==> config.mk <==
export PLATFORM = asap7
export DESIGN_NAME = hazard_sched_unit_flat
export DESIGN_NICKNAME = d
export VERILOG_FILES = /design/src/rtl/hazard_sched_if.sv /design/src/rtl/hazard_sched_unit.sv /design/src/flat_wrapper.sv
export SDC_FILE = /design/constraint.sdc
export NUM_CORES = 1
export LEC_CHECK = 0
export ABC_AREA = 1
export BUFFER_PORTS_ARGS = -buffer_cell BUFx2_ASAP7_75t_R
export CORE_ASPECT_RATIO = 1.4
export CORE_UTILIZATION = 58
export CORNER = TC
export DETAILED_ROUTE_END_ITERATION = 12
export PLACE_DENSITY = 0.88
export SYNTH_ARGS = -nofsm -noshare
export SYNTH_HDL_FRONTEND = slang
export SYNTH_SLANG_ARGS = --single-unit
==> constraint.sdc <==
# times in ps, capacitances in fF
create_clock -name clk -period 810 [get_ports clk]
set_input_delay 0 -clock clk [delete_from_list [all_inputs] [get_ports clk]]
set_output_delay 0 -clock clk [all_outputs]
set_load 2 [all_outputs]
==> src/rtl/hazard_sched_if.sv <==
// Pipeline <-> hazard controller signal bundle: register numbers, stage controls,
// and the stall/flush/forward/MDU outputs.
interface hazard_sched_if;
    logic [4:0] RsD, RtD, RsE, RtE;
    logic [4:0] WriteRegE, WriteRegM, WriteRegW;
    logic       RegWriteE, RegWriteM, RegWriteW;
    logic       MemtoRegE, MemtoRegM;
    logic       BranchD, PCSrcD, JumpD;
    logic       MdStartD, MdDivD, MdReadD;
    logic       StallF, StallD, FlushD, FlushE;
    logic       ForwardAD, ForwardBD;
    logic [1:0] ForwardAE, ForwardBE;
    logic       MdBusy, MdDone;

    modport master (
        output RsD, RtD, RsE, RtE, WriteRegE, WriteRegM, WriteRegW,
               RegWriteE, RegWriteM, RegWriteW, MemtoRegE, MemtoRegM,
               BranchD, PCSrcD, JumpD, MdStartD, MdDivD, MdReadD,
        input  StallF, StallD, FlushD, FlushE, ForwardAD, ForwardBD,
               ForwardAE, ForwardBE, MdBusy, MdDone
    );

    modport slave (
        input  RsD, RtD, RsE, RtE, WriteRegE, WriteRegM, WriteRegW,
               RegWriteE, RegWriteM, RegWriteW, MemtoRegE, MemtoRegM,
               BranchD, PCSrcD, JumpD, MdStartD, MdDivD, MdReadD,
        output StallF, StallD, FlushD, FlushE, ForwardAD, ForwardBD,
               ForwardAE, ForwardBE, MdBusy, MdDone
    );
endinterface

==> src/rtl/hazard_sched_unit.sv <==
// Hazard controller for the 5-stage MIPS pipeline: stall/flush generation,
// operand forwarding and scheduling of the shared multi-cycle mult/div unit.
module hazard_sched_unit #(
    parameter int MUL_CYCLES = 4,
    parameter int DIV_CYCLES = 32,
    parameter int CNT_W      = 6
) (
    input  logic          clk,
    input  logic          reset,
    hazard_sched_if.slave hz
);

    typedef enum logic {RUN, MD_BUSY} state_t;

    state_t           state, state_nx;
    logic [CNT_W-1:0] cnt, cnt_nx;
    logic             lwstall, brstall, mdstall, stall, md_done;

    // Register 0 is hardwired, so it never creates a dependency.
    function automatic logic hit(input logic [4:0] a, input logic [4:0] b);
        return (a != 5'd0) && (a == b);
    endfunction

    function automatic logic [1:0] fwd_e(input logic [4:0] src);
        if (hz.RegWriteM && hit(hz.WriteRegM, src))
            return 2'b10;
        else if (hz.RegWriteW && hit(hz.WriteRegW, src))
            return 2'b01;
        else
            return 2'b00;
    endfunction

    always_comb begin
        lwstall = hz.MemtoRegE & (hit(hz.RtE, hz.RsD) | hit(hz.RtE, hz.RtD));
        brstall = hz.BranchD &
                  ((hz.RegWriteE & (hit(hz.WriteRegE, hz.RsD) | hit(hz.WriteRegE, hz.RtD))) |
                   (hz.MemtoRegM & (hit(hz.WriteRegM, hz.RsD) | hit(hz.WriteRegM, hz.RtD))));
        md_done = (state == MD_BUSY) && (cnt == '0);
        // mfhi/mflo may proceed on the final busy cycle; a new mult/div may not.
        mdstall = (state == MD_BUSY) & (hz.MdStartD | (hz.MdReadD & ~md_done));
        stall   = reset & (lwstall | brstall | mdstall);
    end

    always_comb begin
        hz.StallF    = stall;
        hz.StallD    = stall;
        hz.FlushE    = stall;
        hz.FlushD    = reset & (hz.PCSrcD | hz.JumpD) & ~stall;
        hz.ForwardAD = 1'b0;
        hz.ForwardBD = 1'b0;
        hz.ForwardAE = 2'b00;
        hz.ForwardBE = 2'b00;
        if (reset) begin
            hz.ForwardAD = hz.RegWriteM & hit(hz.WriteRegM, hz.RsD);
            hz.ForwardBD = hz.RegWriteM & hit(hz.WriteRegM, hz.RtD);
            hz.ForwardAE = fwd_e(hz.RsE);
            hz.ForwardBE = fwd_e(hz.RtE);
        end
        hz.MdBusy = (state == MD_BUSY);
        hz.MdDone = md_done;
    end

    always_ff @(posedge clk or negedge reset) begin
        if (!reset) begin
            state <= RUN;
            cnt   <= '0;
        end else begin
            state <= state_nx;
            cnt   <= cnt_nx;
        end
    end

    always_comb begin
        state_nx = state;
        cnt_nx   = cnt;
        unique case (state)
            RUN: begin
                if (hz.MdStartD && !stall) begin
                    state_nx = MD_BUSY;
                    cnt_nx   = hz.MdDivD ? CNT_W'(DIV_CYCLES - 1) : CNT_W'(MUL_CYCLES - 1);
                end
            end
            MD_BUSY: begin
                if (cnt == '0)
                    state_nx = RUN;
                else
                    cnt_nx = cnt - CNT_W'(1);
            end
            default: state_nx = RUN;
        endcase
    end

endmodule

==> src/flat_wrapper.sv <==
// flat-port wrapper written by rule: the top's interface ports become plain ports
module hazard_sched_unit_flat 
#(
    parameter int MUL_CYCLES = 4,
    parameter int DIV_CYCLES = 32,
    parameter int CNT_W      = 6
)
  (clk, reset, hz_RsD, hz_RtD, hz_RsE, hz_RtE, hz_WriteRegE, hz_WriteRegM, hz_WriteRegW, hz_RegWriteE, hz_RegWriteM, hz_RegWriteW, hz_MemtoRegE, hz_MemtoRegM, hz_BranchD, hz_PCSrcD, hz_JumpD, hz_MdStartD, hz_MdDivD, hz_MdReadD, hz_StallF, hz_StallD, hz_FlushD, hz_FlushE, hz_ForwardAD, hz_ForwardBD, hz_ForwardAE, hz_ForwardBE, hz_MdBusy, hz_MdDone);
  hazard_sched_if hz_i ();
  input  logic clk;
  input  logic reset;
  input wire logic [$bits(hz_i.RsD)-1:0] hz_RsD;
  input wire logic [$bits(hz_i.RtD)-1:0] hz_RtD;
  input wire logic [$bits(hz_i.RsE)-1:0] hz_RsE;
  input wire logic [$bits(hz_i.RtE)-1:0] hz_RtE;
  input wire logic [$bits(hz_i.WriteRegE)-1:0] hz_WriteRegE;
  input wire logic [$bits(hz_i.WriteRegM)-1:0] hz_WriteRegM;
  input wire logic [$bits(hz_i.WriteRegW)-1:0] hz_WriteRegW;
  input wire logic [$bits(hz_i.RegWriteE)-1:0] hz_RegWriteE;
  input wire logic [$bits(hz_i.RegWriteM)-1:0] hz_RegWriteM;
  input wire logic [$bits(hz_i.RegWriteW)-1:0] hz_RegWriteW;
  input wire logic [$bits(hz_i.MemtoRegE)-1:0] hz_MemtoRegE;
  input wire logic [$bits(hz_i.MemtoRegM)-1:0] hz_MemtoRegM;
  input wire logic [$bits(hz_i.BranchD)-1:0] hz_BranchD;
  input wire logic [$bits(hz_i.PCSrcD)-1:0] hz_PCSrcD;
  input wire logic [$bits(hz_i.JumpD)-1:0] hz_JumpD;
  input wire logic [$bits(hz_i.MdStartD)-1:0] hz_MdStartD;
  input wire logic [$bits(hz_i.MdDivD)-1:0] hz_MdDivD;
  input wire logic [$bits(hz_i.MdReadD)-1:0] hz_MdReadD;
  output wire logic [$bits(hz_i.StallF)-1:0] hz_StallF;
  output wire logic [$bits(hz_i.StallD)-1:0] hz_StallD;
  output wire logic [$bits(hz_i.FlushD)-1:0] hz_FlushD;
  output wire logic [$bits(hz_i.FlushE)-1:0] hz_FlushE;
  output wire logic [$bits(hz_i.ForwardAD)-1:0] hz_ForwardAD;
  output wire logic [$bits(hz_i.ForwardBD)-1:0] hz_ForwardBD;
  output wire logic [$bits(hz_i.ForwardAE)-1:0] hz_ForwardAE;
  output wire logic [$bits(hz_i.ForwardBE)-1:0] hz_ForwardBE;
  output wire logic [$bits(hz_i.MdBusy)-1:0] hz_MdBusy;
  output wire logic [$bits(hz_i.MdDone)-1:0] hz_MdDone;
  assign hz_i.RsD = hz_RsD;
  assign hz_i.RtD = hz_RtD;
  assign hz_i.RsE = hz_RsE;
  assign hz_i.RtE = hz_RtE;
  assign hz_i.WriteRegE = hz_WriteRegE;
  assign hz_i.WriteRegM = hz_WriteRegM;
  assign hz_i.WriteRegW = hz_WriteRegW;
  assign hz_i.RegWriteE = hz_RegWriteE;
  assign hz_i.RegWriteM = hz_RegWriteM;
  assign hz_i.RegWriteW = hz_RegWriteW;
  assign hz_i.MemtoRegE = hz_MemtoRegE;
  assign hz_i.MemtoRegM = hz_MemtoRegM;
  assign hz_i.BranchD = hz_BranchD;
  assign hz_i.PCSrcD = hz_PCSrcD;
  assign hz_i.JumpD = hz_JumpD;
  assign hz_i.MdStartD = hz_MdStartD;
  assign hz_i.MdDivD = hz_MdDivD;
  assign hz_i.MdReadD = hz_MdReadD;
  assign hz_StallF = hz_i.StallF;
  assign hz_StallD = hz_i.StallD;
  assign hz_FlushD = hz_i.FlushD;
  assign hz_FlushE = hz_i.FlushE;
  assign hz_ForwardAD = hz_i.ForwardAD;
  assign hz_ForwardBD = hz_i.ForwardBD;
  assign hz_ForwardAE = hz_i.ForwardAE;
  assign hz_ForwardBE = hz_i.ForwardBE;
  assign hz_MdBusy = hz_i.MdBusy;
  assign hz_MdDone = hz_i.MdDone;
  hazard_sched_unit #(.MUL_CYCLES(MUL_CYCLES), .DIV_CYCLES(DIV_CYCLES), .CNT_W(CNT_W)) u_core (.clk(clk), .reset(reset), .hz(hz_i));
endmodule
==> Word-level counts from Yosys, hierarchy flattened <==
Index checks and enable logic that the tools add are counted.
{ "word_totals": {"ff_bits": 7, "in_bits": 48, "word_cells": 75, "output_inout_bits": 12, "mem_bits_ro": 0, "n_memories": 0, "latchBits": 0, "mem_bits_rw": 0} }
{ "classes": {"reduce_logical": 23, "n_mul": 0, "addsub": 1, "shift": 0, "eq_ne": 12, "n_bitwise": 22, "mux": 15, "div": 0, "magnitude_cmp": 0} }
{ "ops": {"columns": ["op", "count"], "rows": [
  ["5-bit equality test", 10],
  ["5-bit nonzero test", 4],
  ["1-bit logical AND", 16],
  ["6-bit 2-to-1 mux", 2],
  ["6-bit one-hot mux with 2 select lines", 1],
  ["1-bit AND", 11],
  ["2-bit 2-to-1 mux", 4],
  ["1-bit bitwise OR", 8],
  ["6-bit zero test", 1],
  ["1-bit 2-to-1 mux", 6],
  ["6-bit by 1-bit subtractor with 6-bit output (second input constant)", 1],
  ["5-bit 2-to-1 mux", 1],
  ["1-bit inverter", 3],
  ["2-bit by 1-bit != test with 1-bit output (second input constant)", 1],
  ["2-bit != test (second input constant)", 1],
  ["1-bit one-hot mux with 2 select lines", 1],
  ["2-bit AND reduction", 1],
  ["1-bit zero test", 1]
]} }

==> Depth between registers and ports, before layout <==
Gate-level depths: netlist (run 1).
{ "depth": {"ltp_word": 13, "ltp_mapped": 12, "depth_no_buf": 11} }

==> Least setup slack after synthesis (run 1) <==
Ideal clock, no wire load.
{ "synth_timing": {"path_kind": "flip-flop to flip-flop", "from": "register u_core.cnt[0]", "to": "register u_core.cnt[2]", "t_arrival_ps": 288.5, "required_time_ps": 801.4, "path_slack_ps": 513.0, "path_buffers": 0, "setup_time_ps": 8.6, "period_less_slack_ps": 297.0, "path_stages_with_launch": 11, "path_cell_list": "DFFASRHQNx1 -> NAND3x2 -> NOR3x1 -> AOI21x1 -> OAI21x1 -> NAND2x1 -> INVx1 -> AOI21x1 -> OAI21x1 -> AOI21x1 -> NOR2x2"} }
{ "synth_via": {"elab_chain_cells": 12, "word_cells_on_any_way": 16, "cone_classes": "add/sub (1); eq/ne (2); mux (2); bitwise (6); reduce/logical (5)"} }
{ "synth_lines": {"columns": ["item", "line", "source"], "rows": [
  ["from (decl)", "hazard_sched_unit.sv:16", "logic [CNT_W-1:0] cnt, cnt_nx;"],
  ["from (signal assigned)", "hazard_sched_unit.sv:69", "cnt <= cnt_nx;"],
  ["6-bit zero test", "hazard_sched_unit.sv:38", "md_done = (state == MD_BUSY) && (cnt == '0);"],
  ["1-bit logical AND", "hazard_sched_unit.sv:38", null],
  ["1-bit inverter", "hazard_sched_unit.sv:40", "mdstall = (state == MD_BUSY) & (hz.MdStartD | (hz.MdReadD & ~md_done));"],
  ["1-bit AND", "hazard_sched_unit.sv:40", null],
  ["1-bit bitwise OR", "hazard_sched_unit.sv:40", null],
  ["1-bit AND", "hazard_sched_unit.sv:40", null],
  ["1-bit bitwise OR", "hazard_sched_unit.sv:41", "stall = reset & (lwstall | brstall | mdstall);"],
  ["1-bit AND", "hazard_sched_unit.sv:41", null],
  ["via hz_FlushE", "flat_wrapper.sv:33", "output wire logic [$bits(hz_i.FlushE)-1:0] hz_FlushE;"],
  ["1-bit zero test", "hazard_sched_unit.sv:78", "if (hz.MdStartD && !stall) begin"],
  ["1-bit logical AND", "hazard_sched_unit.sv:78", null],
  ["2-bit by 1-bit != test with 1-bit output (no source line)", null, null],
  ["2-bit AND reduction (no source line)", null, null]
]} }
The timed path passes the listed nets, and every way through them passes these cells. The select of a mux whose other input is x is not followed.
A chain may end at the register's enable or synchronous reset.

==> Worst setup path after layout (run 1) <==
{ "layout_timing": {"from": "register u_core.cnt[0]", "to": "register u_core.cnt[3]"} }
{ "layout_via": {"elab_chain_cells": 12, "word_cells_on_any_way": 16, "cone_classes": "add/sub (1); eq/ne (2); mux (2); bitwise (6); reduce/logical (5)"} }
{ "layout_lines": {"columns": ["item", "line"], "rows": [
  ["6-bit zero test", "hazard_sched_unit.sv:38, hazard_sched_unit.sv:84"],
  ["1-bit logical AND", "hazard_sched_unit.sv:38"],
  ["1-bit inverter", "hazard_sched_unit.sv:40"],
  ["1-bit AND", "hazard_sched_unit.sv:40"],
  ["1-bit bitwise OR", "hazard_sched_unit.sv:40"],
  ["1-bit AND", "hazard_sched_unit.sv:40"],
  ["1-bit bitwise OR", "hazard_sched_unit.sv:41"],
  ["1-bit AND", "hazard_sched_unit.sv:41"],
  ["1-bit zero test", "hazard_sched_unit.sv:78"],
  ["1-bit logical AND", "hazard_sched_unit.sv:78"],
  ["2-bit by 1-bit != test with 1-bit output (no source line)", null],
  ["2-bit AND reduction (no source line)", null]
]} }
Several ways; a longest one is shown, not always the timed one. The select of a mux whose other input is x is not followed.

==> results of run 1 <==
## logic make-up (layout without fill, tap and decap cells)
group	Yosys count	after routing	synth area share (%)
buffers and inverters	27	87	6.043
other	1	7	0.1743
flip-flops	7	7	10.58
AO/OA/AOI/OAI	28	28	12.90
AND/OR/NAND/NOR	79	79	33.76
XOR/XNOR	57	57	36.55
## worst max-delay path: stages (launching register included)
cell         delay, ps
DFFASRHQNx1         82
NAND3x2             32
NOR3x1              27
AOI21x1             19
OAI21x1             13
NAND2x1             21
INVx1               15
AOI21x1             22
OAI21x1             32
AOI21x1             28
NOR2x2              15
## cell usage after synthesis
master,n
NAND3x2,1
NAND2x2,2
OA21x2,4
BUFx3,1
NAND3x1,6
NOR2x2,8
DFFASRHQNx1,7
BUFx6f,2
NOR3x1,2
OR2x2,2
AOI21x1,14
OR3x1,3
XNOR2x2,28
OAI21x1,9
BUFx2,2
AND5x1,3
NAND2x1,19
AND3x1,7
OR4x1,1
OA22x2,1
TIEHIx1,1
XNOR2x1,2
INVx2,2
INVx1,20
NOR2x1,21
XOR2x2,27
AND3x2,1
OR5x1,2
AND4x1,1
## state kept, by name, indices dropped and copies added, names as in the netlist
register / cells
u_core.cnt: 6
u_core.hz.MdBusy: 1
## through the flow
step	util, %	std cells
after floorplan	-	205
after global placement	73.88	315
after detailed placement	73.88	315
after CTS	74.93	321
after global routing	74.93	321
final	74.93	321
## cell type report
cell class / count / area (µm²) / share of cell area, %
tie: 7 / 0.3062 / 0.9813
timing repair buffer: 61 / 4.447 / 14.25
sequential: 7 / 2.654 / 8.505
tap: 56 / 1.633 / 5.234
inverter: 22 / 0.9914 / 3.178
clock buffer: 4 / 0.2916 / 0.9346
multi-input combinational: 164 / 20.88 / 66.92
## per-layer routing
| metal | vias up | wire length [µm] | share of wire [%] |
|---|---|---|---|
| M3 | 105 | 261 | 54 |
| M1 | 757 | - | - |
| M5 | 0 | 43 | 9.0 |
| M7 | - | 0 | 0 |
| M6 | 0 | 0 | 0 |
| M2 | 968 | 136 | 28 |
| M4 | 44 | 39 | 8.1 |
## worst min path at each step
stage	startpoint	end	slack, ps	depth (start not counted)
finish	reset	u_core.cnt[5]	4	3
global route	reset	u_core.hz.MdBusy	6	3
CTS	reset	u_core.cnt[5]	5	3
detailed placement	reset	u_core.cnt[5]	6	1
global placement	reset	u_core.cnt[5]	5	1
floorplan	reset	u_core.cnt[0]	-21	0
## timing repair
item / CTS / global route
endpoints found under the setup margin: 0 / 0
endpoints found under the hold margin: 7 / 0
gates resized for setup: 0 / 0
hold buffers: 2 / 0
## power groups by stage
| stage | clock network (mW) | registers [mW] | logic [mW] |
|---|---|---|---|
| global route | 0.00915 | 0.0232 | 0.0739 |
| CTS | 0.00886 | 0.0229 | 0.0708 |
| finish | 0.00909 | 0.0229 | 0.0703 |
| detailed placement | 0 | 0.0232 | 0.0704 |
| global placement | 0 | 0.0229 | 0.0697 |
| floorplan | 0 | 0.0209 | 0.0609 |
==> metrics.txt, run 1 <==
Routed WL 480 µm; Core Area 41.64 µm²; CTS tree done; area share of the largest cell type after synthesis 17.90%; Clock Path Buffers 2; Detail Placement HPWL 442.4 µm; Sink Count 7; Worst R2R Path Depth 10; layout cell share with drive strength beyond 1 53.21%; Synth Warn # 1; crit path DAT 346 ps; Layout Skew 1.815 ps; std cell rows 28; commonest non-fill, non-tap cell in the layout BUFx2; worst reg2reg path endpoint u_core.cnt[3]; period utilization 38.74%; max-cap viol count 0; Seq cells post-synth 7; Root Buffer BUFx2; num ports 60; Max Freq 3.187 GHz; Wirelength per Cell 1.495 µm; Antenna Cells 0; synth unique cells 29; Worst-Skew Late Latency 38 ps; cell count after synthesis 199; setup tns final 0 ps; first-pass GRT wire length 828 µm; GRT M4 Usage 2.490%; GRT Residual Overflow 0; H-tree depth 1; initial core utilization 60.26%; Tot GR Track Use 8.482%; Req. time, crit path 842 ps; run status complete, no violations; final RePlAce weighted congestion 0.5165; ranking of synthesized cells by area XNOR2x2, XOR2x2, DFFASRHQNx1, NOR2x1, NAND2x1; cell accounting for the most synthesized area XNOR2x2; Worst Tran Pin Value 113.0 ps; Switch Pwr 0.04720 mW; fin nets 314; Critical Path End Type flop; worst IR drop on VDD 2.423 mV; Clock Power Share 8.9%; part of the power in combinational logic 68.7%; GR M2 Demand/Resource 14.35%; total power 0.1023 mW; # port buffers 59; CP Max Fanout 6; post-place setup slack 498.6 ps; final hold slack 3.822 ps; total die area 73.92 µm²; RSZ-0062 raised after global routing no; Reg clk slew, reported paths 16 ps; Worst Setup SP u_core.cnt[0]; # Post-CTS Setup Buffers 0; Final min period 313.8 ps; Routed Antenna Nets 0; # setup viols final 0; Internal Power 0.05507 mW; Flop pwr share 22.4%; Avg Cell Area, Syn 0.1261 µm²; Slew Viols, Final 0; Sw Ratio 46.14%; Top Usage Layer GRT M3; Power Density 3279 nW/µm²; Pre-antenna DRT Iters 2; largest net degree at the start of global routing 10; first-iteration detailed-routing DRC count 13; Die Span Y 9.781 µm; Hold Vio Cnt, Final 0; R2R Setup Slk 496 ps; type of the worst setup path reg -> reg; Slew headroom 64.70%; Cell Area, Synth 25.09 µm²; Filler Cells Inserted 239; M3 Resource Use GR 19.19%; most frequent cells in the layout BUFx2, XNOR2x2, XOR2x2; fin worst setup slack 496.2 ps; Area after DPL 30.76 µm²; post-synthesis to final-layout area growth 24.35%; number of CTS-inserted buffers 3; worst r2r src u_core.cnt[0]; vias in the first global route 2053; Via density 5.838; Worst Setup EP u_core.cnt[3]; Hold WC Path Type in -> async; Worst Setup Start Kind flop; DRC viols 0; die width 7.558 µm; Seq/Total Area, Yosys 10.58%; vias 1874; P_leak 22.14 nW; Post-Layout Inst Area 31.20 µm²
(Power assumes the default switching activity.)
==> inputs of run 2 (changes only) <==
--- a/config.mk
+++ b/config.mk
@@ -5,13 +5,13 @@
 export SDC_FILE = /design/constraint.sdc
 export NUM_CORES = 1
 export LEC_CHECK = 0
-export ABC_AREA = 1
+export ABC_AREA = 0
 export BUFFER_PORTS_ARGS = -buffer_cell BUFx2_ASAP7_75t_R
 export CORE_ASPECT_RATIO = 1.4
-export CORE_UTILIZATION = 58
+export CORE_UTILIZATION = 50
 export CORNER = TC
 export DETAILED_ROUTE_END_ITERATION = 12
-export PLACE_DENSITY = 0.88
+export PLACE_DENSITY = 0.81
 export SYNTH_ARGS = -nofsm -noshare
 export SYNTH_HDL_FRONTEND = slang
 export SYNTH_SLANG_ARGS = --single-unit
==> constraint.sdc (replaced) <==
# times in ps, capacitances in fF
create_clock -name clk -period 293 [get_ports clk]
set_input_delay 0 -clock clk [delete_from_list [all_inputs] [get_ports clk]]
set_output_delay 0 -clock clk [all_outputs]
set_load 2 [all_outputs]
==> run 2 against run 1 <==
Wire length down 10%. Flip-flop and latch count did not move. Clock-buffer cell count unchanged. Largest power group unchanged. Critical endpoint is now hz_StallF. Largest cell class unchanged. Worst hold slack gained 2.2 ps. Critical path depth shrank 4. Non-clock buffer count up 5.
==> metrics.txt, run 2 <==
Req. time, crit path 293 ps; area share of the largest cell type after synthesis 43.86%; Area after DPL 24.25 µm²; cell count after synthesis 137; Hold Vio Cnt, Final 0; Worst Tran Pin Value 49.17 ps; std cell rows 26; Core Area 35.63 µm²; Synth Warn # 1; Seq cells post-synth 7; Worst-Skew Late Latency 37 ps; Routed WL 431 µm; adder-cell share of the synthesized area 0%; post-synthesis async set-or-reset flop share 100.0%; XOR/XNOR Fraction of Synth Area 44.74%; Filler Cells Inserted 186; Root Buffer BUFx2; synth cell count leaders XNOR2x2, AND3x1, AND5x1, DFFASRHQNx1, INVx1; Power Density 10060 nW/µm²; Cell Area, Synth 18.28 µm²; GRT Residual Overflow 0; type of the worst setup path reg -> out; largest reg by FF count u_core.cnt; Slew Viols, Final 0; DR WL M3 227 µm; commonest non-fill, non-tap cell in the layout BUFx2; Antenna Cells 0; Hold WC Path Type in -> async; worst IR drop on VDD 6.043 mV; max reg flops 6; Sink Count 7; # setup viols final 0; CTS tree done; Detail Placement HPWL 386.7 µm; Via density 6.031; Reg clk slew, reported paths 16 ps; layout cell share with drive strength beyond 1 64.90%; number of CTS-inserted buffers 3; total die area 65.08 µm²; cell accounting for the most synthesized area XNOR2x2; Post-Layout Inst Area 25.02 µm²; Layout Skew 2.537 ps; Tot GR Track Use 8.211%; max-cap viol count 0; post-synthesis to final-layout area growth 36.84%; die width 7.110 µm; Wirelength per Cell 1.658 µm; fin nets 257; final RePlAce weighted congestion 0.5415; first-iteration detailed-routing DRC count 9; Clock Path Buffers 2; ranking of synthesized cells by area XNOR2x2, DFFASRHQNx1, AND3x1, AND5x1, AOI21x1; Top FF cell, synth DFFASRHQNx1; Pre-antenna DRT Iters 2; Slew headroom 84.63%; M2 wire length 129 µm; Critical Path End Type output port; Finished Layout Cells 260; # port buffers 59; RSZ-0062 raised after global routing no; Avg Cell Area, Syn 0.1335 µm²; initial core utilization 51.31%; Worst Setup Start Kind flop; first-pass GRT wire length 693 µm; CP Max Fanout 5; Die Span Y 9.154 µm; setup tns final 0 ps; final hold slack 6.028 ps; most frequent cells in the layout BUFx2, XNOR2x2, AND3x1; Final min period 284.9 ps; count leader, synth XNOR2x2; P_leak 18.61 nW; H-tree depth 1; M4 Wirelength 46 µm; num ports 60; Post-Place Cells 252; Seq/Total Area, Yosys 14.51%; vias in the first global route 1605; largest family of logic cells by synthesized area XOR/XNOR gates; crit path DAT 285 ps; Max Freq 3.510 GHz; simple-gate portion of the synthesized area 26.48%; vias 1568; DRC viols 0; Routed Antenna Nets 0; complex-gate fraction of the synthesized area 9.968%; period utilization 97.22%; run status complete, no violations; largest net degree at the start of global routing 10; synth unique cells 27
-- run 2: changes by cell type in the layout (fill, tap and decap cells not counted), sizes merged, moves of 9 or more --
cell / before / now
NOR2: 29 / 2
INV: 22 / 8
AOI21: 14 / 5
NAND2: 21 / 5
XOR2: 27 / 1
XNOR2: 30 / 50
-- run 2: final cells by class --
cell class	instances	area [µm²]	area share [%]
clock buffers	4	0.2916	1.166
inverters	8	0.3645	1.457
multi-input cells	116	15.02	60.02
flip-flops and latches	7	2.654	10.61
well taps	52	1.516	6.061
tie cells	7	0.3062	1.224
repair buffers	66	4.870	19.46
-- run 2: kinds of logic (layout without fill, tap and decap cells) --
group                  Yosys count  after routing
buffers and inverters           13             78
other                            1              7
AND/OR/NAND/NOR                 49             49
XOR/XNOR                        51             51
flip-flops                       7              7
AO/OA/AOI/OAI                   16             16
-- run 2: metrics by stage --
step,power [mW],util [%],worst slack [ps]
finish,0.2516,70.21,8.131
global route,0.2610,70.21,0.1943
CTS,0.2489,69.97,3.040
detailed placement,0.2212,68.04,29.68
global placement,0.2182,68.04,33.49
floorplan,0.1837,-,25.73
-- run 2: repair_timing --
item,4_1_cts,5_1_grt
resized for setup,1,0
gates cloned,0,0
setup buffers,0,1
hold buffers,3,0
setup endpoints to repair,3,3
endpoints found under the hold margin,8,0
-- run 2: layer usage --
layer	global-route usage [%]	share of wire (%)
M7	0	0
M6	0	0
M5	3.759	6.0
M4	4.592	11
M3	17.91	53
M2	13.29	30
-- run 2: path summary, 6_finish.rpt --
check                      slack [ps]  depth (start not counted)           from            end
max                                 8                          6  u_core.cnt[4]      hz_StallF
min                                 6                          3          reset  u_core.cnt[5]
max reg2reg                        40                          6  u_core.cnt[1]  u_core.cnt[5]
min reg2reg                        64                          1  u_core.cnt[2]  u_core.cnt[2]
max in group asynchronous         265                          3          reset  u_core.cnt[1]
min in group clk                    6                          4      hz_MdDivD  u_core.cnt[2]
-- run 2: worst max-delay path: stages (launching register included) --
cell         delay (ps)
DFFASRHQNx1          67
AND5x2               51
NAND2x1              10
AO22x1               28
OR4x1                45
AND2x4               24
BUFx2                22
-- run 2: where the power goes --
group	internal, mW	switching, mW
clock network	0.0137	0.0104
logic	0.0933	0.0771
registers	0.0456	0.0116
==> inputs of run 3 (changes only) <==
==> constraint.sdc (replaced) <==
# times in ps, capacitances in fF
create_clock -name clk -period 293 [get_ports clk]
set_input_delay 14.65 -clock clk [delete_from_list [all_inputs] [get_ports clk]]
set_output_delay 14.65 -clock clk [all_outputs]
set_load 2 [all_outputs]
==> run 3 against run 2 <==
Via count grew 1.8%. Final cell count rose by 0.77%. Core utilization grew 0.53 points. Clock power is essentially flat. Critical path depth did not move. Clock-buffer cell count stayed put. Sequential share of layout area shrank 0.080 points. Wire length is 6.0% higher. Non-clock buffer count up 2. Global-route usage rose by 0.73 points. Worst hold slack better by 5.7 ps.
==> metrics.txt, run 3 (same netlist as run 2, synthesis figures left out) <==
first-pass GRT wire length 762 µm; max-cap viol count 0; period utilization 97.83%; Core Area 35.63 µm²; worst IR drop on VDD 5.480 mV; num ports 60; vias 1597; number of CTS-inserted buffers 3; initial core utilization 51.31%; Worst Setup Start Kind flop; CP max-delay cell DFFASRHQNx1; type of the worst setup path reg -> out; DRC viols 0; std cell rows 26; Hold Vio Cnt, Final 0; total die area 65.08 µm²; final RePlAce weighted congestion 0.5282; Critical Path End Type output port; P_leak 18.98 nW; Clock Path Buffers 2; worst-path cell chain AND5x2 -> NAND2x1 -> AO22x1 -> OR4x1 -> AND2x4 -> BUFx2; Wirelength per Cell 1.744 µm; die width 7.110 µm; GRT Residual Overflow 0; Worst Tran Pin Value 46.19 ps; R2R Setup Slk 32 ps; Max Freq 3.489 GHz; post-synthesis to final-layout area growth 37.88%; run status complete, no violations; commonest non-fill, non-tap cell in the layout BUFx2; GRT M4 Usage 4.592%; M2 wire length 126 µm; DR WL M3 253 µm; largest net degree at the start of global routing 10; Slew Viols, Final 0; fin nets 259; Sink Count 7; setup tns final 0 ps; Hold WC Path Type in -> reg; # port buffers 59; Via density 6.095; Detail Placement HPWL 406.8 µm; first-iteration detailed-routing DRC count 16; Slew headroom 85.56%; GR M2 Demand/Resource 14.58%; Layout Skew 2.028 ps; Die Span Y 9.154 µm; Final min period 286.7 ps; Worst-Skew Late Latency 37 ps; crit-path max cell delay 63 ps; # setup viols final 0; max reg flops 6; Tot GR Track Use 8.938%; Finished Layout Cells 262; Post-Place Cells 254; H-tree depth 1; M3 Resource Use GR 20.54%; largest reg by FF count u_core.cnt; Pre-antenna DRT Iters 4; CP Max Fanout 4; layout cell share with drive strength beyond 1 65.24%; Routed WL 457 µm; M4 Wirelength 55 µm; most frequent cells in the layout BUFx2, XNOR2x2, AND3x1; Antenna Cells 0; Root Buffer BUFx2; Reg clk slew, reported paths 15 ps; CTS tree done; Power Density 10300 nW/µm²; crit path DAT 272 ps; vias in the first global route 1724; Req. time, crit path 278 ps; RSZ-0062 raised after global routing no; Routed Antenna Nets 0; Top Usage Layer GRT M3
## run 3: critical path: cells and delay by family, from the launching register on
kind / cells / cell delay, ps
buf+inv: 1 / 22
flops: 1 / 63
simple gates: 4 / 122
compound gates: 1 / 27
## run 3: power by group
group / leakage (nW) / internal (mW) / switching (mW)
Combinational: 17.5 / 0.0979 / 0.0827
Sequential: 1.23 / 0.0456 / 0.00960
Clock: 0.273 / 0.0137 / 0.0102
## run 3: layout make-up
class | count | area [µm²]
Fill cell | 201 | 10.42
Clock buffer | 4 | 0.2916
Sequential cell | 7 | 2.654
Multi-Input combinational cell | 116 | 15.02
Timing Repair Buffer | 68 | 5.059
Inverter | 8 | 0.3645
Tie cell | 7 | 0.3062
Tap cell | 52 | 1.516
## run 3: stage by stage
step           hold WS [ps]  worst slack [ps]  util, %  total power [mW]  area [µm²]
2_1_floorplan        -6.513             20.94        -            0.1837       18.55
3_3_place_gp          21.03             21.55    68.54            0.2240       24.42
3_5_place_dp          21.10             21.08    68.54            0.2279       24.42
4_1_cts               11.99            0.7206    70.74            0.2588       25.21
5_1_grt               12.12            0.4142    70.74            0.2686       25.21
6_report              11.75             6.349    70.74            0.2597       25.21
## run 3: path summary, 6_finish.rpt
check | from | end | depth (start not counted)
hold / removal | hz_MdStartD | u_core.cnt[5] | 3
max in group asynchronous | reset | u_core.cnt[1] | 3
setup reg to reg | u_core.cnt[0] | u_core.cnt[3] | 7
hold reg to reg | u_core.cnt[2] | u_core.cnt[2] | 2
setup / recovery | u_core.cnt[0] | hz_StallF | 6
min in group asynchronous | reset | u_core.cnt[5] | 3
## run 3: repair_timing
item,4_1_cts,5_1_grt
pin swaps,1,2
hold buffers,2,0
setup endpoints to repair,4,3
resized for setup,1,0
setup buffers,2,0
endpoints found under the hold margin,7,0
## run 3: metal layers
metal,up-vias,part of all wire (%)
M7,-,0
M6,0,0
M5,0,4.6
M4,26,12
M3,102,55
M2,845,28
M1,624,-
